==> src/rtl/adc_fifo_scheduler_pkg.sv <==
// Shared types and constants for the two-channel ADC capture FIFO scheduler.
// Frame state encoding, pair width and output byte phase.
package adc_fifo_scheduler_pkg;

    typedef enum logic [1:0] {
        IDLE    = 2'd0,
        CAPTURE = 2'd1,
        DRAIN   = 2'd2,
        DONE    = 2'd3
    } state_t;

    localparam int PAIR_W = 16;

    localparam logic PH_H = 1'b0;
    localparam logic PH_L = 1'b1;

    typedef struct packed {
        logic [7:0] h;
        logic [7:0] l;
    } pair_t;

endpackage

==> src/rtl/adc_fifo_scheduler_pair_queue.sv <==
// Per-channel pair buffer: small synchronous FIFO with first-word-fall-through read
// so the head entry is visible the cycle after it is pushed.
module pair_queue #(
    parameter int DEPTH = 4,
    parameter int W     = 16
) (
    input  logic                     clk,
    input  logic                     rst,
    input  logic                     i_push,
    input  logic [W-1:0]             i_data,
    input  logic                     i_pop,
    output logic [W-1:0]             o_data,
    output logic                     o_full,
    output logic                     o_empty,
    output logic [$clog2(DEPTH):0]   o_count
);
    localparam int AW = $clog2(DEPTH);
    localparam logic [AW:0] FULL_CNT = (AW+1)'(DEPTH);

    logic [W-1:0]  r_mem [DEPTH];
    logic [AW-1:0] r_wr_ptr;
    logic [AW-1:0] r_rd_ptr;
    logic [AW:0]   r_count;
    logic          w_push;
    logic          w_pop;

    assign o_full  = (r_count == FULL_CNT);
    assign o_empty = (r_count == '0);
    assign o_count = r_count;
    assign o_data  = r_mem[r_rd_ptr];
    assign w_push  = i_push & ~o_full;
    assign w_pop   = i_pop & ~o_empty;

    always_ff @(posedge clk) begin
        if (w_push) begin
            r_mem[r_wr_ptr] <= i_data;
        end
    end

    always_ff @(posedge clk or posedge rst) begin
        if (rst) begin
            r_wr_ptr <= '0;
            r_rd_ptr <= '0;
            r_count  <= '0;
        end else begin
            if (w_push) r_wr_ptr <= r_wr_ptr + 1'b1;
            if (w_pop)  r_rd_ptr <= r_rd_ptr + 1'b1;
            case ({w_push, w_pop})
                2'b10:   r_count <= r_count + 1'b1;
                2'b01:   r_count <= r_count - 1'b1;
                default: r_count <= r_count;
            endcase
        end
    end

endmodule

==> src/rtl/adc_fifo_scheduler.sv <==
// Buffers tagged byte pairs from two ADC packers, arbitrates round-robin and writes each
// pair to a shared byte FIFO as H then L, under a frame FSM bounding pairs per channel.
module adc_fifo_scheduler
    import adc_fifo_scheduler_pkg::*;
#(
    parameter int QDEPTH = 4,
    parameter int CNT_W  = 16
) (
    input  logic             sys_clk,
    input  logic             sys_rst,
    input  logic             arm,
    input  logic [CNT_W-1:0] frame_len,
    input  logic [7:0]       ch0_data_h,
    input  logic [7:0]       ch0_data_l,
    input  logic             ch0_wr,
    input  logic [7:0]       ch1_data_h,
    input  logic [7:0]       ch1_data_l,
    input  logic             ch1_wr,
    input  logic             fifo_full,
    output logic             fifo_wr_en,
    output logic [7:0]       fifo_wr_data,
    output logic             busy,
    output logic             done,
    output logic             overflow,
    output logic             cur_ch
);
    localparam int QW = $clog2(QDEPTH);

    state_t            r_state;
    state_t            w_state_next;
    logic [CNT_W-1:0]  r_len;
    logic              r_overflow;
    logic              r_last_grant;
    logic              r_pair_valid;
    logic              r_phase;
    logic [7:0]        r_pair_l;
    logic [7:0]        r_wr_data;
    logic              r_cur_ch;

    logic [1:0]        w_ch_wr;
    logic [PAIR_W-1:0] w_ch_pair [2];
    logic [PAIR_W-1:0] w_q_data [2];
    logic [QW:0]       w_q_count [2];
    logic [1:0]        w_q_full;
    logic [1:0]        w_q_empty;
    logic [1:0]        w_q_ready;
    logic [1:0]        w_q_push;
    logic [1:0]        w_q_pop;
    logic [1:0]        w_at_len;
    logic [1:0]        w_drop;
    logic              w_arm_ok;
    logic              w_capture;
    logic              w_engine;
    logic              w_free;
    logic              w_load;
    logic              w_grant;
    pair_t             w_sel;

    assign w_ch_wr      = {ch1_wr, ch0_wr};
    assign w_ch_pair[0] = {ch0_data_h, ch0_data_l};
    assign w_ch_pair[1] = {ch1_data_h, ch1_data_l};
    assign w_arm_ok     = (r_state == IDLE) & arm;
    assign w_capture    = (r_state == CAPTURE);
    assign w_engine     = (r_state == CAPTURE) | (r_state == DRAIN);

    generate
        for (genvar gi = 0; gi < 2; gi++) begin : g_ch
            logic [CNT_W-1:0] r_cnt;
            logic             w_take;

            // A pair offered while the queue is full still counts, so the frame can end.
            assign w_at_len[gi]  = (r_cnt == r_len);
            assign w_take        = w_capture & w_ch_wr[gi] & ~w_at_len[gi];
            assign w_q_push[gi]  = w_take & ~w_q_full[gi];
            assign w_drop[gi]    = w_take & w_q_full[gi];
            assign w_q_ready[gi] = (w_q_count[gi] != '0);

            always_ff @(posedge sys_clk or posedge sys_rst) begin
                if (sys_rst) begin
                    r_cnt <= '0;
                end else if (w_arm_ok) begin
                    r_cnt <= '0;
                end else if (w_take) begin
                    r_cnt <= r_cnt + 1'b1;
                end
            end

            pair_queue #(
                .DEPTH (QDEPTH),
                .W     (PAIR_W)
            ) u_queue (
                .clk     (sys_clk),
                .rst     (sys_rst),
                .i_push  (w_q_push[gi]),
                .i_data  (w_ch_pair[gi]),
                .i_pop   (w_q_pop[gi]),
                .o_data  (w_q_data[gi]),
                .o_full  (w_q_full[gi]),
                .o_empty (w_q_empty[gi]),
                .o_count (w_q_count[gi])
            );
        end
    endgenerate

    // The pair register frees up on the accepted L write, allowing a same-cycle reload.
    assign fifo_wr_en = r_pair_valid & ~fifo_full;
    assign w_free     = ~r_pair_valid | (fifo_wr_en & (r_phase == PH_L));
    assign w_load     = w_engine & w_free & (|w_q_ready);
    assign w_grant    = (&w_q_ready) ? ~r_last_grant : ~w_q_ready[0];
    assign w_q_pop    = {w_load & w_grant, w_load & ~w_grant};
    assign w_sel      = w_q_data[w_grant];

    always_comb begin
        w_state_next = r_state;
        case (r_state)
            IDLE:    if (arm) w_state_next = (frame_len == '0) ? DONE : CAPTURE;
            CAPTURE: if (&w_at_len) w_state_next = DRAIN;
            DRAIN:   if ((&w_q_empty) && !r_pair_valid) w_state_next = DONE;
            DONE:    w_state_next = IDLE;
            default: w_state_next = IDLE;
        endcase
    end

    always_ff @(posedge sys_clk or posedge sys_rst) begin
        if (sys_rst) begin
            r_state    <= IDLE;
            r_len      <= '0;
            r_overflow <= 1'b0;
        end else begin
            r_state <= w_state_next;
            if (w_arm_ok) begin
                r_len      <= frame_len;
                r_overflow <= 1'b0;
            end else if (|w_drop) begin
                r_overflow <= 1'b1;
            end
        end
    end

    always_ff @(posedge sys_clk or posedge sys_rst) begin
        if (sys_rst) begin
            r_pair_valid <= 1'b0;
            r_phase      <= PH_H;
            r_pair_l     <= '0;
            r_wr_data    <= '0;
            r_cur_ch     <= 1'b0;
            r_last_grant <= 1'b1;
        end else if (w_load) begin
            r_pair_valid <= 1'b1;
            r_phase      <= PH_H;
            r_wr_data    <= w_sel.h;
            r_pair_l     <= w_sel.l;
            r_cur_ch     <= w_grant;
            r_last_grant <= w_grant;
        end else if (fifo_wr_en) begin
            if (r_phase == PH_H) begin
                r_phase   <= PH_L;
                r_wr_data <= r_pair_l;
            end else begin
                r_pair_valid <= 1'b0;
            end
        end
    end

    assign fifo_wr_data = r_wr_data;
    assign cur_ch       = r_cur_ch;
    assign busy         = w_engine;
    assign done         = (r_state == DONE);
    assign overflow     = r_overflow;

endmodule

==> config.mk <==
export PLATFORM = ihp-sg13g2
export DESIGN_NAME = adc_fifo_scheduler
export DESIGN_NICKNAME = d
export VERILOG_FILES = /design/src/rtl/adc_fifo_scheduler_pkg.sv /design/src/rtl/adc_fifo_scheduler_pair_queue.sv /design/src/rtl/adc_fifo_scheduler.sv
export SDC_FILE = /design/constraint.sdc
export NUM_CORES = 1
export LEC_CHECK = 0
export BUFFER_PORTS_ARGS = -buffer_cell sg13g2_buf_4
export CORE_ASPECT_RATIO = 1.4
export CORE_MARGIN = 17
export CORE_UTILIZATION = 54
export DETAILED_ROUTE_END_ITERATION = 16
export PLACE_DENSITY_LB_ADDON = 0.1
export SLEW_MARGIN = 0
export SYNTH_ARGS = -nofsm -noshare
export SYNTH_HDL_FRONTEND = slang
export SYNTH_HIERARCHICAL = 1
export SYNTH_SLANG_ARGS = --single-unit
==> constraint.sdc <==
create_clock -name sys_clk -period 2 [get_ports sys_clk]
set_clock_uncertainty 0.1 [all_clocks]
set_input_delay 0.4 -clock sys_clk [delete_from_list [all_inputs] [get_ports sys_clk]]
set_output_delay 0.4 -clock sys_clk [all_outputs]
set_load 0.05 [all_outputs]
==> ihp-sg13g2_excerpts/config.mk <==
# Some lines of ihp-sg13g2/config.mk
# A value set with ?= is a default, which the design's own settings replace.
export DONT_USE_CELLS += \
sg13g2_lgcp_1 \
sg13g2_sighold \
sg13g2_slgcp_1 \
sg13g2_dfrbp_2
export IO_PLACER_V ?= Metal2
export IO_PLACER_H ?= Metal3
export MIN_ROUTING_LAYER    ?= Metal2
export MAX_ROUTING_LAYER    ?= Metal5
==> ihp-sg13g2_excerpts/tech.lef <==
# Some lines of ihp-sg13g2/lef/sg13g2_tech.lef
LAYER Metal1
  TYPE ROUTING ;
  DIRECTION HORIZONTAL ;
  PITCH 0.42 ;
  WIDTH 0.16 ;
END Metal1
LAYER Metal2
  TYPE ROUTING ;
  DIRECTION VERTICAL ;
  PITCH 0.48 ;
  WIDTH 0.20 ;
END Metal2
LAYER Metal3
  TYPE ROUTING ;
  DIRECTION HORIZONTAL ;
  PITCH 0.42 ;
  WIDTH 0.20 ;
END Metal3
LAYER Metal4
  TYPE ROUTING ;
  DIRECTION VERTICAL ;
  PITCH 0.48 ;
  WIDTH 0.20 ;
END Metal4
LAYER Metal5
  TYPE ROUTING ;
  DIRECTION HORIZONTAL ;
  PITCH 0.42 ;
  WIDTH 0.20 ;
END Metal5
# Some lines of ihp-sg13g2/lef/sg13g2_stdcell.lef
SITE CoreSite
  CLASS CORE ;
  SIZE 0.48 BY 3.78 ;
END CoreSite
==> ihp-sg13g2_excerpts/setRC.tcl <==
# Some lines of ihp-sg13g2/setRC.tcl
# Resistance in kohm and capacitance in pF, per um of wire. Final timing uses extracted values instead.
set_layer_rc -layer Metal2 -resistance 2.53519E-03 -capacitance 1.69121E-04
set_layer_rc -layer Metal3 -resistance 1.54329E-03 -capacitance 1.82832E-04
set_layer_rc -layer Metal4 -resistance 6.31424E-04 -capacitance 1.66454E-04
set_layer_rc -layer Metal5 -resistance 6.84051E-04 -capacitance 8.57431E-05
set_wire_rc -signal -resistance 2.07259E-03 -capacitance 1.73072E-04
set_wire_rc -clock -resistance 2.48603E-03 -capacitance 1.44812E-04
==> ihp-sg13g2_excerpts/cells.lib <==
/* An excerpt, not the whole library; the values are those that the flow read. It holds, for a
   selection of cell families, the type with the most instances after synthesis of the first run. It
   also covers part of the worst setup path after synthesis of the first run. Delay tables are given
   for some arcs of that path, cut to the rows and columns near its slews and loads. Of an arc's
   conditions, only those that set its delay on the path are kept. Further tables are examples, with
   their first few index points only. Other cells, attributes and tables are omitted. */
/* ihp-sg13g2/lib/sg13g2_stdcell_typ_1p20V_25C.lib */
library (sg13g2_stdcell_typ_1p20V_25C) {
  delay_model : table_lookup;
  capacitive_load_unit (1,pf);
  leakage_power_unit : "1pW";
  time_unit : "1ns";
  voltage_unit : "1V";
  nom_temperature : 25;
  nom_voltage : 1.2;
  operating_conditions (sg13g2_stdcell_typ_1p20V_25C) {
    process : 1;
    temperature : 25;
    voltage : 1.2;
  }
  power_lut_template (POWER_7x7ds1) {
    variable_1 : input_transition_time;
    variable_2 : total_output_net_capacitance;
  }
  lu_table_template (TIMING_DELAY_7x7ds1) {
    variable_1 : input_net_transition;
    variable_2 : total_output_net_capacitance;
  }
  power_lut_template (passive_POWER_7x1ds1) {
    variable_1 : input_transition_time;
  }
  cell (sg13g2_buf_4) {
    area : 14.5152;
    pin (X) {
      direction : "output";
      function : "A";
      timing () {
        related_pin : "A";
        timing_sense : positive_unate;
        timing_type : combinational;
        cell_rise (TIMING_DELAY_7x7ds1) {
          index_1 ("0.174, 0.3294");
          index_2 ("0.001, 0.0936, 0.156");
          values ( \
            "0.142069, 0.221334, 0.264958", \
            "0.186016, 0.270647, 0.313167" \
          );
        }
      }
    }
    pin (A) {
      direction : "input";
      capacitance : 0.00370215;
    }
  }
  cell (sg13g2_dfrbpq_1) {
    area : 48.9888;
    cell_leakage_power : 510.516;
    pin (Q) {
      direction : "output";
      function : "IQ";
      timing () {
        related_pin : "CLK";
        timing_sense : non_unate;
        timing_type : rising_edge;
        cell_fall (TIMING_DELAY_7x7ds1) {
          index_1 ("0.0186, 0.0966");
          index_2 ("0.001, 0.0234");
          values ( \
            "0.154285, 0.209118", \
            "0.191894, 0.246853" \
          );
        }
      }
    }
    pin (CLK) {
      direction : "input";
      capacitance : 0.00276968;
      internal_power () {
        rise_power (passive_POWER_7x1ds1) {
          index_1 ("0.0186, 0.0966, 0.174");
          values ( \
            "0.0110468, 0.0106605, 0.0106869" \
          );
        }
      }
    }
    pin (D) {
      direction : "input";
      capacitance : 0.00141962;
    }
    pin (RESET_B) {
      direction : "input";
      capacitance : 0.00508666;
    }
    ff (IQ,IQN) {
      clear : "RESET_B'";
      clocked_on : "CLK";
      next_state : "D";
    }
  }
  cell (sg13g2_mux2_1) {
    area : 18.144;
    cell_leakage_power : 246.339;
    pin (X) {
      direction : "output";
      function : "(!S*A0)+(S*A1)";
      timing () {
        related_pin : "S";
        timing_sense : negative_unate;
        timing_type : combinational;
        when : "(A0 * !A1)";
        cell_fall (TIMING_DELAY_7x7ds1) {
          index_1 ("0.0186, 0.0966");
          index_2 ("0.001, 0.0234");
          values ( \
            "0.138607, 0.204684", \
            "0.171992, 0.237997" \
          );
        }
      }
      internal_power () {
        related_pin : "S";
        rise_power (POWER_7x7ds1) {
          index_1 ("0.0186, 0.0966, 0.174");
          index_2 ("0.001, 0.0234");
          values ( \
            "0.00907677, 0.00945737", \
            "0.00898543, 0.00934673", \
            "0.00895423, 0.00924473" \
          );
        }
      }
    }
    pin (A0) {
      direction : "input";
      capacitance : 0.00278055;
    }
    pin (A1) {
      direction : "input";
      capacitance : 0.00288461;
    }
    pin (S) {
      direction : "input";
      capacitance : 0.00505031;
    }
  }
  cell (sg13g2_nand4_1) {
    area : 10.8864;
    pin (Y) {
      direction : "output";
      function : "!(A*B*C*D)";
      timing () {
        related_pin : "B";
        timing_sense : negative_unate;
        timing_type : combinational;
        cell_rise (TIMING_DELAY_7x7ds1) {
          index_1 ("0.0186, 0.0966");
          index_2 ("0.001, 0.0234, 0.039");
          values ( \
            "0.0312434, 0.0946567, 0.137975", \
            "0.059887, 0.138172, 0.182566" \
          );
        }
      }
    }
    pin (A) {
      direction : "input";
      capacitance : 0.00287103;
    }
    pin (B) {
      direction : "input";
      capacitance : 0.00301034;
    }
    pin (C) {
      direction : "input";
      capacitance : 0.00302907;
    }
    pin (D) {
      direction : "input";
      capacitance : 0.00299934;
    }
  }
  cell (sg13g2_nor2_1) {
    area : 7.2576;
    cell_leakage_power : 82.9235;
    pin (Y) {
      direction : "output";
      function : "!(A+B)";
    }
    pin (A) {
      direction : "input";
      capacitance : 0.00304068;
    }
    pin (B) {
      direction : "input";
      capacitance : 0.00291906;
    }
  }
  cell (sg13g2_nor4_2) {
    area : 21.7728;
    pin (Y) {
      direction : "output";
      function : "!(A+B+C+D)";
      timing () {
        related_pin : "A";
        timing_sense : negative_unate;
        timing_type : combinational;
        cell_fall (TIMING_DELAY_7x7ds1) {
          index_1 ("0.0186, 0.0966");
          index_2 ("0.001, 0.0468");
          values ( \
            "0.0276348, 0.0841821", \
            "0.0613894, 0.131976" \
          );
        }
      }
    }
    pin (A) {
      direction : "input";
      capacitance : 0.00575888;
    }
    pin (B) {
      direction : "input";
      capacitance : 0.00571716;
    }
    pin (C) {
      direction : "input";
      capacitance : 0.00567206;
    }
    pin (D) {
      direction : "input";
      capacitance : 0.00553397;
    }
  }
  cell (sg13g2_xnor2_1) {
    area : 14.5152;
    cell_leakage_power : 194.767;
    pin (Y) {
      direction : "output";
      function : "!(A^B)";
      timing () {
        related_pin : "A";
        timing_sense : positive_unate;
        timing_type : combinational;
        when : "B";
        cell_fall (TIMING_DELAY_7x7ds1) {
          index_1 ("0.0186, 0.0966");
          index_2 ("0.001, 0.0234, 0.039");
          values ( \
            "0.071193, 0.16795, 0.232227", \
            "0.106734, 0.203694, 0.26812" \
          );
        }
      }
    }
    pin (A) {
      direction : "input";
      capacitance : 0.00562179;
    }
    pin (B) {
      direction : "input";
      capacitance : 0.00508831;
    }
  }
}
# After elaboration in Yosys (flattened, before gate mapping)
# Memory sizes are Yosys's and may differ from the RTL's.
# Index checks and enable logic that the tools add are counted.
dict set report totals {
  register_bits 85
  ramBits 128
  output_inout_bits 13
  word_cells 130
  mem_count 2
}
dict set report op_classes {
  addsub 10
  magnitude_cmp 1
  eq_ne 15
  mux 29
  bitwise_logic 33
  n_reduce_logical 23
}
# memory words width read_ports rd_clocked_by_memory_dff wr line
set memory_table {}
lappend memory_table {{g_ch[0].u_queue.r_mem} 4 16 1 0 1 adc_fifo_scheduler_pair_queue.sv:20} ;# logic [W-1:0] r_mem [DEPTH];
lappend memory_table {{g_ch[1].u_queue.r_mem} 4 16 1 0 1 adc_fifo_scheduler_pair_queue.sv:20}
# operator count
set ops {}
lappend ops {{2-to-1 mux 16 bit} 7}
lappend ops {{adder 16 x 1 -> 16 bit, second input constant} 2}
lappend ops {{equality test 16 bit} 2}
lappend ops {{2-to-1 mux 8 bit} 3}
lappend ops {{AND 1 bit} 19}
lappend ops {{zero test 16 bit} 1}
lappend ops {{nonzero test 2 bit} 7}
lappend ops {{2-to-1 mux 1 bit} 12}
lappend ops {{one-hot mux 3 bit (2 select lines)} 2}
lappend ops {{inverter 1 bit} 11}
lappend ops {{AND reduction 2 bit} 5}
lappend ops {{adder 2 x 1 -> 2 bit, second input constant} 4}
lappend ops {{equality test 2 bit, second input constant} 4}
lappend ops {{2-to-1 mux 2 bit} 4}
lappend ops {{one-hot mux 2 bit (4 select lines)} 1}
lappend ops {{adder 3 x 1 -> 3 bit, second input constant} 2}
lappend ops {{equality test 2 x 1 -> 1 bit, second input constant} 3}
lappend ops {{equality test 3 bit, second input constant} 2}
lappend ops {{zero test 3 bit} 2}
lappend ops {{!= test 2 x 1 -> 1 bit, second input constant} 3}
lappend ops {{nonzero test 3 bit} 2}
lappend ops {{subtractor 3 x 1 -> 3 bit, second input constant} 2}
lappend ops {{OR reduction 2 bit} 2}
lappend ops {{AND reduction 3 bit} 1}
lappend ops {{other kinds (7)} 8}

# Logic depth before layout (Yosys ltp)
# Gate-level depths: netlist of the first run.
dict set report depth {
  depth_word 10
  depth_mapped 11
  depth_no_buf 8
}

# By module
# Netlist of the first run, hierarchy kept.
# mod instances cells_per_inst area_each_um2 seq_area_each_um2
set modules_own_cells {}
lappend modules_own_cells {pair_queue 2 201 5853.3 3478.2}
lappend modules_own_cells {adc_fifo_scheduler 1 408 7616.9 3478.2}

# Least setup slack after synthesis of the first run
# Ideal clock, no wire load.
dict set report synth_path {
  kind {reg2reg}
  startpoint {register g_ch[0].r_cnt[0]}
  endpoint {memory g_ch[0].u_queue.r_mem[3][10]}
  setup_time_ns 0.122
  t_arrival_ns 1.798
  t_required_ns 1.778
  path_slack_ns -0.020
  path_stages_with_launch 12
  path_buffers 4
  period_less_slack_ns 2.020
  path_cell_list {dfrbpq_1 buf_8 xnor2_1 nand4_1 nor4_2 buf_8 buf_8 nor3_1 nand2_1 nor3_2 buf_4 mux2_1}
}
dict set report synth_via {
  elab_chain_cells 7
}
# item line
set synth_rtl {}
lappend synth_rtl {{start: declaration} adc_fifo_scheduler.sv:68} ;# logic [CNT_W-1:0] r_cnt;
lappend synth_rtl {{start signal: assignment} adc_fifo_scheduler.sv:84} ;# r_cnt <= r_cnt + 1'b1;
lappend synth_rtl {{equality test 16 bit} adc_fifo_scheduler.sv:72} ;# assign w_at_len[gi] = (r_cnt == r_len);
lappend synth_rtl {{inverter 1 bit} adc_fifo_scheduler.sv:73} ;# assign w_take = w_capture & w_ch_wr[gi] & ~w_at_len[gi];
lappend synth_rtl {{AND 1 bit} adc_fifo_scheduler.sv:73}
lappend synth_rtl {{AND 1 bit} adc_fifo_scheduler.sv:74} ;# assign w_q_push[gi] = w_take & ~w_q_full[gi];
lappend synth_rtl {{named net w_q_push[0]} adc_fifo_scheduler.sv:47} ;# logic [1:0] w_q_push;
lappend synth_rtl {{AND 1 bit} adc_fifo_scheduler_pair_queue.sv:31} ;# assign w_push = i_push & ~o_full;
lappend synth_rtl {{2-to-1 mux 1 bit} adc_fifo_scheduler_pair_queue.sv:35} ;# if (w_push) begin
lappend synth_rtl {{2-to-1 mux 1 bit (not written as such)} adc_fifo_scheduler_pair_queue.sv:36} ;# r_mem[r_wr_ptr] <= i_data;
lappend synth_rtl {{end: declaration} adc_fifo_scheduler_pair_queue.sv:20}
# The timed path passes the listed nets, and every way through them passes these cells.

# Worst setup path after layout of the first run
dict set report layout_path {
  startpoint {register g_ch[0].r_cnt[9]}
  endpoint {register g_ch[0].r_cnt[9]}
}
dict set report layout_via {
  elab_chain_cells 4
  elab_cells_between_ends 7
}
# item
set layout_rtl {}
lappend layout_rtl {{branches (longest 4 deep; another with adder 16 x 1 -> 16 bit)}}
# Parallel ways; which one is timed is not known. The select of a mux whose other input is x is not followed.
# A chain may end at the register's enable or synchronous reset.

# Use of the excerpt's cells after synthesis of the first run
# lib_cell count area_um2
set synth_cell_usage {}
lappend synth_cell_usage {dfrbpq_1 213 10434.6}
lappend synth_cell_usage {mux2_1 175 3175.2}
lappend synth_cell_usage {xnor2_1 41 595.1}
lappend synth_cell_usage {nor2_1 34 246.8}
lappend synth_cell_usage {nand4_1 24 261.3}
lappend synth_cell_usage {nor4_2 8 174.2}
lappend synth_cell_usage {buf_4 7 101.6}
lappend synth_cell_usage {{types not in the excerpt (28)} 308 4334.6}
lappend synth_cell_usage {total 810 19323.4}

# Cell delays on the worst setup path before layout of the first run
# Ideal clock, no wire load.
dict set report synth_launch {
  kind {reg2reg}
  launch_clock_arrival_ns 0.0000
}
# lib_cell pins edges input_transition_ns load_cap_pF arc_delay_ns
set synth_path_arcs {}
lappend synth_path_arcs {dfrbpq_1 {CLK to Q} {rise to fall} 0.0000 0.0084 0.1635}
lappend synth_path_arcs {buf_8 {A to X} {fall to fall} 0.0358 0.0334 0.0827}
lappend synth_path_arcs {xnor2_1 {A to Y} {fall to fall} 0.0285 0.0029 0.0840}
lappend synth_path_arcs {nand4_1 {B to Y} {fall to rise} 0.0397 0.0057 0.0531}
lappend synth_path_arcs {nor4_2 {A to Y} {rise to fall} 0.0519 0.0110 0.0557}
lappend synth_path_arcs {buf_8 {A to X} {fall to fall} 0.0427 0.0483 0.0913}
lappend synth_path_arcs {buf_8 {A to X} {fall to fall} 0.0342 0.0315 0.0812}
lappend synth_path_arcs {nor3_1 {B to Y} {fall to rise} 0.0278 0.0344 0.3699}
lappend synth_path_arcs {nand2_1 {B to Y} {rise to fall} 0.4567 0.0136 0.2027}
lappend synth_path_arcs {nor3_2 {C to Y} {fall to rise} 0.1436 0.0344 0.2412}
lappend synth_path_arcs {buf_4 {A to X} {rise to rise} 0.2547 0.0510 0.2092}
lappend synth_path_arcs {mux2_1 {S to X} {rise to fall} 0.0742 0.0014 0.1637}
dict set report synth_capture {
  t_arrival_ns 1.7981
  t_required_ns 1.7784
  path_slack_ns -0.0198
}

==> key figures, run 1 <==
Outcome
  – Status: finished, final reports clean

Logic synthesis
  – Most frequent cell after synthesis: dfrbpq_1
  – Yosys top cell area share: between 50% and 60%
  – Post-synth top cells: dfrbpq_1 (213), mux2_1 (175), xnor2_1 (41), nor2_1 (34), mux4_1 (32)
  – Average instance area after synthesis: approximately 24 um^2
  – Cells after Synth: just over 800
  – Leading area contributor after synthesis: dfrbpq_1
  – Post-synthesis xor/xnor area fraction: 3.23%
  – Main combinational cell family by area after synthesis: multiplexers
  – Yosys warnings: 5
  – Synthesis-stage register bit count: around 210
  – Area contributors post-synth: dfrbpq_1 (54%), mux2_1 (16%), mux4_1 (6.3%)
  – Synth Cell Area: roughly 19000 um^2
  – Simple-Gate Fraction of Synth Area: 10.0%
  – Sequential share of the synthesized area: a little over half
  – Synth Flop Type: dfrbpq_1
  – Cell variety after synth: 35
  – Post-synthesis compound-gate area fraction: under 10%
  – Mux cell area share after synthesis: roughly a quarter

Clock network
  – Number of buffers created by CTS: 32
  – Worst skew pair latency: 290 ps
  – Htree depth: 2
  – Clock Sinks: 213
  – Clk buf depth: 3
  – Worst-path clk slew: 30 ps
  – Root Buffer: buf_8
  – Post_cts resized: 0
  – CTS tree: built
  – Cts hold-fix bufs: 0
  – Number of buffers added for setup after CTS: 0

Power and ir drop
  – Cell Pwr Density: around 800 nW/um^2
  – VDD IR-drop max: about 12000 uV
  – Power, Total: about 17 mW
  – Leak pwr: 953 nW

Global routing
  – First-pass GRT wire length: 52300 um
  – GR peak layer: Metal2
  – Initial antenna violation count: 0
  – Vias in the first global route: 7309
  – Metal4 Use GR: less than 1%
  – Total GRT Usage: between 8 and 9%
  – Largest net degree at the start of global routing: 9
  – GRT Metal2 Usage: between 20% and 30%
  – Grt ovf: 0
  – Grt Metal3 use: between 10 and 15%

Timing
  – Max Freq: approximately 560 MHz
  – Slew Limit Fails: 0
  – Final Cycle Share: 89.3%
  – Worst-Margin Slew: between 300 and 400 ps
  – Final setup viols: 0
  – Final hold vios: 0
  – Min cycle time layout: between 1500 and 2000 ps
  – Hold WS: between 200 and 250 ps
  – RSZ-0062 raised after global routing: no
  – Total Neg Setup Slack: 0 ps
  – Pins over their fanout limit: 0
  – Relative slew slack: between 80% and 90%

Placement
  – RePlAce Congestion: between 0.4 and 0.5
  – Buffers on Ports: between 60 and 70
  – Post-DP HPWL: roughly 26000 um
  – Post-placement cell area: between 20000 and 25000 um^2

Worst setup path
  – Worst Setup End Kind: flip-flop
  – CP max FO: 8
  – Crit path arrival time: between 1500 and 2000 ps
  – Crit Path Category: flip-flop to flip-flop
  – Crit start category: flip-flop
  – WP data required: approximately 2100 ps

Detailed routing
  – DR vias: ~6800
  – DRT iter0 DRCs: 439
  – Final wirelength: between 30000 and 40000 um
  – # DRC: 0
  – TritonRoute pass-1 iters: 4
  – Antenna Nets Post-Route: 0
  – DR vias/cell: about 6.3
  – WL per Instance: about 32 um

Cells and area
  – Share of layout cells above drive strength 1: between 10% and 20%
  – Ant diodes: 0
  – Nets: about 1100
  – Area Growth Syn to Fin: 16.4%
  – Cell area after layout: roughly 23000 um^2
  – Final Util: roughly 64%

Flow run
  – Max Cap Violations: 0

Die
  – Rows: 58
  – Die Footprint: between 40000 and 50000 um^2
  – Die Ht: roughly 260 um
  – Tap Cells: 0
  – Chip width: 194 um
  – Initial Utilization: between 50 and 60%
  – Core ar.: 34900 um^2
  – I/O pin total: 67

Min path
  – Worst Hold Class: input pin to flip-flop
## metrics by stage
stage	std cells	setup slack, ps
2_1_floorplan	936	54.4
3_3_place_gp	1034	145
3_5_place_dp	1034	95.9
4_1_cts	1068	223
5_1_grt	1068	86.5
6_report	1068	214
## critical path: stages (launching register included)
cell and delay, ps:
dfrbpq_1 270, xnor2_1 130, nand4_1 160, nor4_2 200
buf_1 200, buf_1 190, buf_1 200, or4_1 140
nand2_1 70
## metal layers
metal | share of wire [%] | wire length [um]
Metal2 | 60 | 20100
Metal4 | 2.7 | 899
Metal5 | 0.0089 | 3
Metal3 | 38 | 12700
## where the power goes
part | total [mW] | internal (mW) | switching, mW
Sequential | 9.26 | 8.35 | 0.908
Combinational | 4.80 | 2.89 | 1.91
Clock | 3.43 | 2.24 | 1.19
## path summary, 6_finish.rpt
| check | start | to | slack [ps] | cells past startpoint |
|---|---|---|---|---|
| min in group asynchronous | sys_rst | g_ch[0].r_cnt[0]$_DFFE_PP0P_ | 380 | 2 |
| worst max-delay path | g_ch[0].r_cnt[9]$_DFFE_PP0P_ | g_ch[0].r_cnt[9]$_DFFE_PP0P_ | 210 | 8 |
| worst max register to register | g_ch[0].r_cnt[9]$_DFFE_PP0P_ | g_ch[0].r_cnt[9]$_DFFE_PP0P_ | 210 | 8 |
| worst min register to register | cur_ch$_DFFE_PP0P_ | cur_ch$_DFFE_PP0P_ | 210 | 2 |
| worst min-delay path | frame_len[9] | r_len[9]$_DFFE_PP0P_ | 210 | 2 |
| max in group asynchronous | sys_rst | g_ch[1].r_cnt[15]$_DFFE_PP0P_ | 930 | 4 |
## cells in the final DEF, fill, tap and decap left out, types with 10 or more instances in the layout
cell type / synthesis / final
nor2_1: 34 / 34
and2_1: 14 / 14
buf_1: 10 / 72
nor3_1: 23 / 21
o21ai_1: 30 / 30
nor3_2: 10 / 12
nand3_1: 11 / 11
mux2_1: 175 / 175
xnor2_1: 41 / 41
mux2_2: 24 / 24
buf_4: 7 / 66
or3_1: 16 / 16
nand4_1: 24 / 24
tiehi: 2 / 128
inv_1: 23 / 23
mux4_1: 32 / 32
a21oi_1: 20 / 20
buf_2: 15 / 10
nand2_1: 22 / 22
buf_16: 0 / 28
dfrbpq_1: 213 / 213
## state kept, by name, summed over array words and instances (netlist names)
signal / flops
r_len: 16
g_ch.u_queue/r_mem: 128
cur_ch: 1
g_ch.u_queue/o_count: 6
g_ch.u_queue/r_wr_ptr: 4
overflow: 1
r_pair_l: 8
g_ch.u_queue/r_rd_ptr: 4
r_phase: 1
g_ch.r_cnt: 32
fifo_wr_data: 8
r_last_grant: 1
r_pair_valid: 1
r_state: 2
## area by class of cell
type | instances | area (um^2)
Clock buffer | 34 | 1410
Inverter | 27 | 183
Sequential cell | 213 | 10400
Multi-Input combinational cell | 518 | 7970
Timing Repair Buffer | 148 | 1570
Tie cell | 128 | 929
Fill cell | 1550 | 12400
## cells by family (layout without fill, tap and decap cells)
kind of cell / after synthesis / after routing
mux: 231 / 231
flops: 213 / 213
simple gates: 189 / 189
buf+inv: 77 / 209
compound gates: 55 / 55
xor+xnor: 43 / 43
other cells: 2 / 128
(Power assumes the default switching activity.)
==> run 2: changes to the inputs <==
Settings changed: CTS_BUF_LIST from default to sg13g2_buf_16.
==> run 2 against run 1 <==
Net effect:
- routed wire length fell by 0.31%
- via count fell by 0.47%
- first-iteration DRC count fell by 7.1%
- critical path depth did not move
- register-to-register slack got worse by 20 ps
- critical path type unchanged
- largest power group unchanged
==> key figures, run 2 (same netlist as run 1, synthesis figures left out) <==
Die
  – Chip width: 194 um (unchanged)
  – I/O pin total: 67 (unchanged)
  – Core ar.: 34900 um^2 (unchanged)
  – Initial Utilization: 55.3% (unchanged)
  – Tap Cells: 0 (unchanged)
  – Rows: 58 (unchanged)
  – Die Footprint: 50000 um^2 (unchanged)
  – Die Ht: 258 um (unchanged)

Power and ir drop
  – Power, Total: 17.7 mW (+1.0%)
  – Switch Pwr: 4.02 mW (+0.36%)
  – Switching Share: 22.8% (-0.15 points)
  – Leak pwr: 950 nW (-0.35%)
  – Logic pwr share: 27.1% (-0.3 points)
  – Seq pwr share: 52.4% (-0.5 points)
  – Cell Pwr Density: 782 nW/um^2 (+0.59%)
  – Clock Power Share: 20.5% (+0.9 points)
  – Internal Power: 13.6 mW (+1.2%)
  – VDD IR-drop max: 11700 uV (+0.74%)

Timing
  – Max Freq: 554 MHz (-1.1%)
  – Slew Limit Fails: 0 (unchanged)
  – Relative slew slack: 84.3% (+0.17 points)
  – Final setup viols: 0 (unchanged)
  – Hold WS: 207 ps (-1.04 ps)
  – RSZ-0062 raised after global routing: no
  – Worst-Margin Slew: 394 ps (-4.37 ps)
  – Total Neg Setup Slack: 0 ps (unchanged)
  – Final Cycle Share: 90.3% (+1.0 points)
  – Min cycle time layout: 1810 ps (+20.5 ps)
  – Final hold vios: 0 (unchanged)
  – Final worst setup slack: 194 ps (-20.5 ps)
  – Pins over their fanout limit: 0 (unchanged)

Outcome
  – Status: finished, final reports clean

Cells and area
  – Cell area after layout: 22600 um^2 (+0.43%)
  – Nets: 1122 (unchanged)
  – Max reg flops: 128 (unchanged)
  – Fin cells: 1068 (unchanged)
  – Most frequent cells in the layout: dfrbpq_1 (213), mux2_1 (175), tiehi (128), buf_1 (72), buf_4 (66)
  – Final Util: 64.7% (+0.28 points)
  – Most common cell after layout, fill and taps aside: dfrbpq_1
  – Share of layout cells above drive strength 1: 15.1% (unchanged)
  – Ant diodes: 0 (unchanged)
  – Biggest regs: g_ch.u_queue/r_mem (128), g_ch.r_cnt (32), r_len (16)
  – # fillers: 1544 (-0.39%)
  – Most flops, register: g_ch.u_queue/r_mem
  – Area Growth Syn to Fin: 16.9%

Placement
  – Cells after DPL: 1034 (unchanged)
  – Post-DP HPWL: 26500 um (unchanged)
  – Post-placement cell area: 21100 um^2 (unchanged)
  – Buffers on Ports: 66 (unchanged)
  – Pre-CTS WS: 95.9 ps (unchanged)
  – RePlAce Congestion: 0.495 (unchanged)

Clock network
  – Htree depth: 2 (unchanged)
  – Worst-path clk slew: 20 ps (about the same)
  – Clk buf depth: 3 (unchanged)
  – Worst skew pair latency: 240 ps (-50 ps)
  – Cts hold-fix bufs: 0 (unchanged)
  – CTS tree: built
  – Post_cts resized: 0 (unchanged)
  – Clock Sinks: 213 (unchanged)
  – Number of buffers added for setup after CTS: 0 (unchanged)
  – Root Buffer: buf_16
  – Number of buffers created by CTS: 32 (unchanged)

Global routing
  – Largest net degree at the start of global routing: 9 (unchanged)
  – Grt ovf: 0 (unchanged)
  – First-pass GRT wire length: 52300 um (about the same)
  – Vias in the first global route: 7335 (+0.36%)
  – Total GRT Usage: 8.99% (+0.022 points)
  – Initial antenna violation count: 0 (unchanged)

Detailed routing
  – Routed length on Metal4: 1290 um (+44%)
  – WL per Instance: 31.4 um (-0.31%)
  – DRT iter0 DRCs: 408 (-7.1%)
  – TritonRoute pass-1 iters: 4 (unchanged)
  – Max layer used: Metal4
  – DR vias: 6749 (-0.47%)
  – # DRC: 0 (unchanged)
  – Final wirelength: 33600 um (-0.31%)
  – Antenna Nets Post-Route: 0 (unchanged)
  – WL Metal3: 12700 um (-0.12%)
  – WL Metal2: 19600 um (-2.4%)
  – DR vias/cell: 6.32 (-0.47%)

Min path
  – Worst Hold Class: flip-flop to flip-flop

Worst setup path
  – R2R Setup Slk: 190 ps (-20 ps)
  – FF-to-FF End: g_ch[1].r_cnt[10]$_DFFE_PP0P_
  – Worst Setup End Kind: flip-flop
  – CP max FO: 8 (unchanged)
  – R2R depth: 8 (unchanged)
  – Critical path startpoint: r_len[11]$_DFFE_PP0P_
  – WP data required: 2010 ps (-60 ps)
  – CP endpoint: g_ch[1].r_cnt[10]$_DFFE_PP0P_
  – Reg-to-reg startpoint: r_len[11]$_DFFE_PP0P_
  – Crit path arrival time: 1810 ps (-40 ps)
  – Crit start category: flip-flop
  – Crit Path Category: flip-flop to flip-flop

Flow run
  – Max Cap Violations: 0 (unchanged)
-- run 2: changes by cell type in the layout (fill, tap and decap cells not counted) --
cell,previous run,this run
buf_16,28,33
buf_8,6,0
inv_4,2,3
-- run 2: worst max-delay path: stages (launching register included) --
cell and delay [ps]:
dfrbpq_1 260, xnor2_1 150, nand4_1 190, nor4_2 200, buf_1 190, buf_1 200, buf_1 190, o21ai_1 100
a21oi_1 90
-- run 2: layer usage --
metal,vias to the layer above,track usage [%]
Metal3,152,12.1
Metal4,0,0.114
Metal2,3076,25.1
Metal1,3521,-
Metal5,-,0
-- run 2: area by class of cell --
class / count / area (um^2) / area share, %
tie cells: 128 / 929 / 4.11
clock inverters: 1 / 10.9 / 0.0482
multi-input cells: 518 / 7970 / 35.3
clock buffers: 33 / 1500 / 6.62
inverters: 27 / 183 / 0.811
repair buffers: 148 / 1570 / 6.95
flip-flops and latches: 213 / 10400 / 46.2
-- run 2: power by group through the flow --
stage / combinational [mW] / clock [mW] / sequential [mW]
detailed placement: 4.80 / 0 / 9.32
CTS: 4.84 / 3.66 / 9.28
floorplan: 3.83 / 0 / 9.05
finish: 4.79 / 3.62 / 9.25
global placement: 4.67 / 0 / 9.25
global route: 5.16 / 3.81 / 9.42
-- run 2: how the worst min path moves through the flow --
stage                                                          to                                    start  cells past startpoint
after floorplan                          r_last_grant$_DFFE_PP1P_                 r_last_grant$_DFFE_PP1P_                      1
after global placement                   r_last_grant$_DFFE_PP1P_                 r_last_grant$_DFFE_PP1P_                      1
after detailed placement  g_ch[1].u_queue/r_rd_ptr[0]$_DFFE_PP0P_  g_ch[1].u_queue/r_rd_ptr[0]$_DFFE_PP0P_                      1
after CTS                 g_ch[1].u_queue/r_rd_ptr[0]$_DFFE_PP0P_  g_ch[1].u_queue/r_rd_ptr[0]$_DFFE_PP0P_                      1
after global routing      g_ch[1].u_queue/r_rd_ptr[0]$_DFFE_PP0P_  g_ch[1].u_queue/r_rd_ptr[0]$_DFFE_PP0P_                      1
final                     g_ch[1].u_queue/r_rd_ptr[0]$_DFFE_PP0P_  g_ch[1].u_queue/r_rd_ptr[0]$_DFFE_PP0P_                      1
==> run 3: changes to the inputs <==
Settings changed: BUFFER_PORTS_ARGS -buffer_cell sg13g2_buf_4 to -buffer_cell sg13g2_buf_2, SYNTH_HIERARCHICAL 1 to default.
==> run 3 against run 2 <==
Net effect:
- critical path depth fell by 1
- global-route usage fell by 0.28 points
- worst hold slack worse by 21 ps
- cell count grew 0.94%
- largest cell class unchanged
==> key figures, run 3 <==
Power and ir drop
  – VDD IR-drop max: 13000 uV (+11%)
  – Power, Total: 16.8 mW (-5.0%)
  – Switching Share: 22.4% (-0.36 points)
  – Leak pwr: 961 nW (+1.2%)
  – Cell Pwr Density: 762 nW/um^2 (-2.6%)
  – Clock Power Share: 21.6% (+1.1 points)
  – Switch Pwr: 3.76 mW (-6.5%)
  – Internal Power: 13.0 mW (-4.6%)
  – Seq pwr share: 54.5% (+2.1 points)
  – Logic pwr share: 23.9% (-3.2 points)

Logic synthesis
  – Sequential share of the synthesized area: 53.6% (-0.44 points)
  – Yosys top cell area share: 53.6% (-0.44 points)
  – Post-synth top cells: dfrbpq_1 (213), mux2_1 (174), nor2_1 (48), xor2_1 (34), mux4_1 (32)
  – Synthesis-stage register bit count: 213 (unchanged)
  – Area contributors post-synth: dfrbpq_1 (54%), mux2_1 (16%), mux4_1 (6.3%)
  – Cell variety after synth: 35 (unchanged)
  – Yosys warnings: 1 (-4)
  – Most frequent cell after synthesis: dfrbpq_1
  – Leading area contributor after synthesis: dfrbpq_1
  – Average instance area after synthesis: 23.2 um^2 (-2.8%)
  – Synth Cell Area: 19500 um^2 (+0.83%)
  – Synth Flop Type: dfrbpq_1
  – Cells after Synth: 840 (+3.7%)

Global routing
  – First-pass GRT wire length: 51200 um (-2.0%)
  – Grt ovf: 0 (unchanged)
  – Vias in the first global route: 7345 (+0.14%)
  – Total GRT Usage: 8.71% (-0.28 points)
  – Largest net degree at the start of global routing: 9 (unchanged)
  – Initial antenna violation count: 0 (unchanged)

Placement
  – Post-DP HPWL: 25400 um (-4.0%)
  – Buffers on Ports: 66 (unchanged)
  – Cells after DPL: 1044 (+0.97%)
  – RePlAce Congestion: 0.504 (+1.8%)

Worst setup path
  – Cell family with most CP delay: simple AND/OR/NAND/NOR gates
  – Worst Setup End Kind: flip-flop
  – Highest-delay cell along the critical path: nand4_1
  – CP dominant cell by count: nand4_1
  – Crit start category: flip-flop
  – CP max FO: 7 (-1)
  – Critical Path Max Stage Delay: 490 ps (+230 ps)
  – R2R depth: 7 (-1)
  – WP data required: 2020 ps (about the same)
  – Crit path arrival time: 1820 ps (about the same)
  – Crit Path Category: flip-flop to flip-flop
  – Reg-to-reg startpoint: g_ch[0].r_cnt[14]$_DFFE_PP0P_
  – Critical path buffers and inverters: 2 (-1)
  – FF-to-FF End: g_ch[0].u_queue.r_mem[1][4]$_DFFE_PP_
  – Critical Path, Cell by Cell: xor2_1 -> nor4_2 -> nand4_1 -> buf_2 -> nand4_1 -> buf_4 -> mux2_1
  – R2R Setup Slk: 200 ps (about the same)

Timing
  – Total Neg Setup Slack: 0 ps (unchanged)
  – Max Freq: 556 MHz (+0.45%)
  – Min cycle time layout: 1800 ps (-8.09 ps)
  – RSZ-0062 raised after global routing: no
  – Final hold vios: 0 (unchanged)
  – Final setup viols: 0 (unchanged)
  – Worst-Margin Slew: 563 ps (+169 ps)
  – Slew Limit Fails: 0 (unchanged)
  – Pins over their fanout limit: 0 (unchanged)
  – Final Cycle Share: 89.9% (-0.40 points)
  – Relative slew slack: 77.5% (-6.7 points)

Cells and area
  – Area of the multi-input gates: 7740 um^2 (-2.9%)
  – Share of layout cells above drive strength 1: 11.6% (-3.5 points)
  – Fin cells: 1078 (+0.94%)
  – Most frequent cells in the layout: dfrbpq_1 (213), mux2_1 (174), tiehi (128), buf_2 (79), buf_1 (68)
  – Most flops, register: g_ch.u_queue.r_mem
  – Sequential Area: 10400 um^2 (unchanged)
  – Area Growth Syn to Fin: 13.1%
  – Biggest regs: g_ch.u_queue.r_mem (128), g_ch.r_cnt (32), r_len (16)
  – Most common cell after layout, fill and taps aside: dfrbpq_1
  – Ant diodes: 0 (unchanged)
  – Max reg flops: 128 (unchanged)
  – Final Util: 62.9% (-1.8 points)
  – # fillers: 1671 (+8.2%)
  – Nets: 1132 (+0.89%)

Detailed routing
  – TritonRoute pass-1 iters: 4 (unchanged)
  – WL Metal2: 18700 um (-4.6%)
  – Routed length on Metal4: 857 um (-34%)
  – # DRC: 0 (unchanged)
  – DR vias: 6762 (+0.19%)
  – DRT iter0 DRCs: 369 (-9.6%)
  – Final wirelength: 32800 um (-2.3%)
  – WL Metal3: 13300 um (+4.4%)
  – DR vias/cell: 6.27 (-0.74%)
  – Antenna Nets Post-Route: 0 (unchanged)
  – WL per Instance: 30.4 um (-3.2%)

Clock network
  – Cts hold-fix bufs: 0 (unchanged)
  – Clk buf depth: 3 (unchanged)
  – Worst skew pair latency: 240 ps (about the same)
  – Root Buffer: buf_16
  – Number of buffers created by CTS: 32 (unchanged)
  – Number of buffers added for setup after CTS: 0 (unchanged)
  – Post_cts resized: 0 (unchanged)
  – Clock Sinks: 213 (unchanged)
  – Htree depth: 2 (unchanged)
  – CTS tree: built
  – Worst-path clk slew: 20 ps (about the same)

Min path
  – Hold endpoint: fifo_wr_data[2]$_DFFE_PP0P_
  – Hold wc startpoint: fifo_wr_data[2]$_DFFE_PP0P_
  – Worst Hold Class: flip-flop to flip-flop
  – Worst Hold Depth: 2 (+1)

Die
  – I/O pin total: 67 (unchanged)
  – Core ar.: 35000 um^2 (+0.30%)
  – Tap Cells: 0 (unchanged)
  – Initial Utilization: 55.6% (+0.29 points)
  – Die Ht: 259 um (+0.36%)
  – Die Footprint: 50300 um^2 (+0.70%)
  – Rows: 58 (unchanged)
  – Chip width: 195 um (+0.34%)

Outcome
  – Status: finished, final reports clean

Flow run
  – Max Cap Violations: 0 (unchanged)
## run 3: power by group through the flow
| stage | logic [mW] | clock network (mW) | registers, mW |
|---|---|---|---|
| 5_1_grt | 4.34 | 3.81 | 9.31 |
| 2_1_floorplan | 3.47 | 0 | 8.88 |
| 6_report | 4.02 | 3.62 | 9.14 |
| 3_3_place_gp | 3.97 | 0 | 9.19 |
| 4_1_cts | 4.05 | 3.66 | 9.16 |
| 3_5_place_dp | 4.01 | 0 | 9.20 |
## run 3: cells by family (layout without fill, tap and decap cells)
group / Yosys count / count (layout) / synth area share, %
XOR/XNOR: 43 / 43 / 3.20
other: 1 / 128 / 0.0373
buffers and inverters: 99 / 210 / 6.70
AND/OR/NAND/NOR: 223 / 223 / 11.0
AO/OA/AOI/OAI: 55 / 55 / 3.09
flip-flops: 213 / 213 / 53.6
multiplexers: 206 / 206 / 22.5
## run 3: tightest hold or removal path: cells and delay by family (launching register included)
family           cells  cell delay (ps)
flip-flops           1              180
AND/OR/NAND/NOR      1               40
AO/OA/AOI/OAI        1               40
## run 3: metal layers
layer / share of wire, % / vias to the layer above / global-route usage, %
Metal4: 2.6 / 0 / 0.537
Metal5: 0 / - / 0
Metal3: 40 / 81 / 12.4
Metal1: - / 3571 / -
Metal2: 57 / 3110 / 23.4
## run 3: how the worst max path moves through the flow
stage | start | end | slack (ps) | cells past startpoint
6_report | g_ch[0].r_cnt[14]$_DFFE_PP0P_ | g_ch[0].u_queue.r_mem[1][4]$_DFFE_PP_ | 200 | 7
5_1_grt | g_ch[0].r_cnt[14]$_DFFE_PP0P_ | g_ch[0].u_queue.r_mem[1][0]$_DFFE_PP_ | 100 | 7
4_1_cts | g_ch[0].r_cnt[14]$_DFFE_PP0P_ | g_ch[0].u_queue.r_mem[1][0]$_DFFE_PP_ | 200 | 7
3_5_place_dp | g_ch[0].r_cnt[14]$_DFFE_PP0P_ | g_ch[0].u_queue.r_mem[1][0]$_DFFE_PP_ | 240 | 7
3_3_place_gp | g_ch[0].r_cnt[14]$_DFFE_PP0P_ | g_ch[0].u_queue.r_mem[1][0]$_DFFE_PP_ | 210 | 7
2_1_floorplan | fifo_full | g_ch[1].u_queue.r_rd_ptr[1]$_DFFE_PP0P_ | 530 | 8
## run 3: through the flow
step                      hold slack (ps)  worst slack, ps  instance area, um^2
after detailed placement              177              236                20500
after CTS                             187              200                22000
after global placement                175              211                20500
final                                 186              202                22000
after global routing                  202              102                22000
after floorplan                       181              534                20400
## run 3: area by class of cell
class / instances / share of cell area, %
clock buffers: 33 / 6.79
clock inverters: 1 / 0.0494
inverters: 25 / 0.626
multi-input cells: 527 / 35.1
flip-flops and latches: 213 / 47.4
tie cells: 128 / 4.22
repair buffers: 151 / 5.84
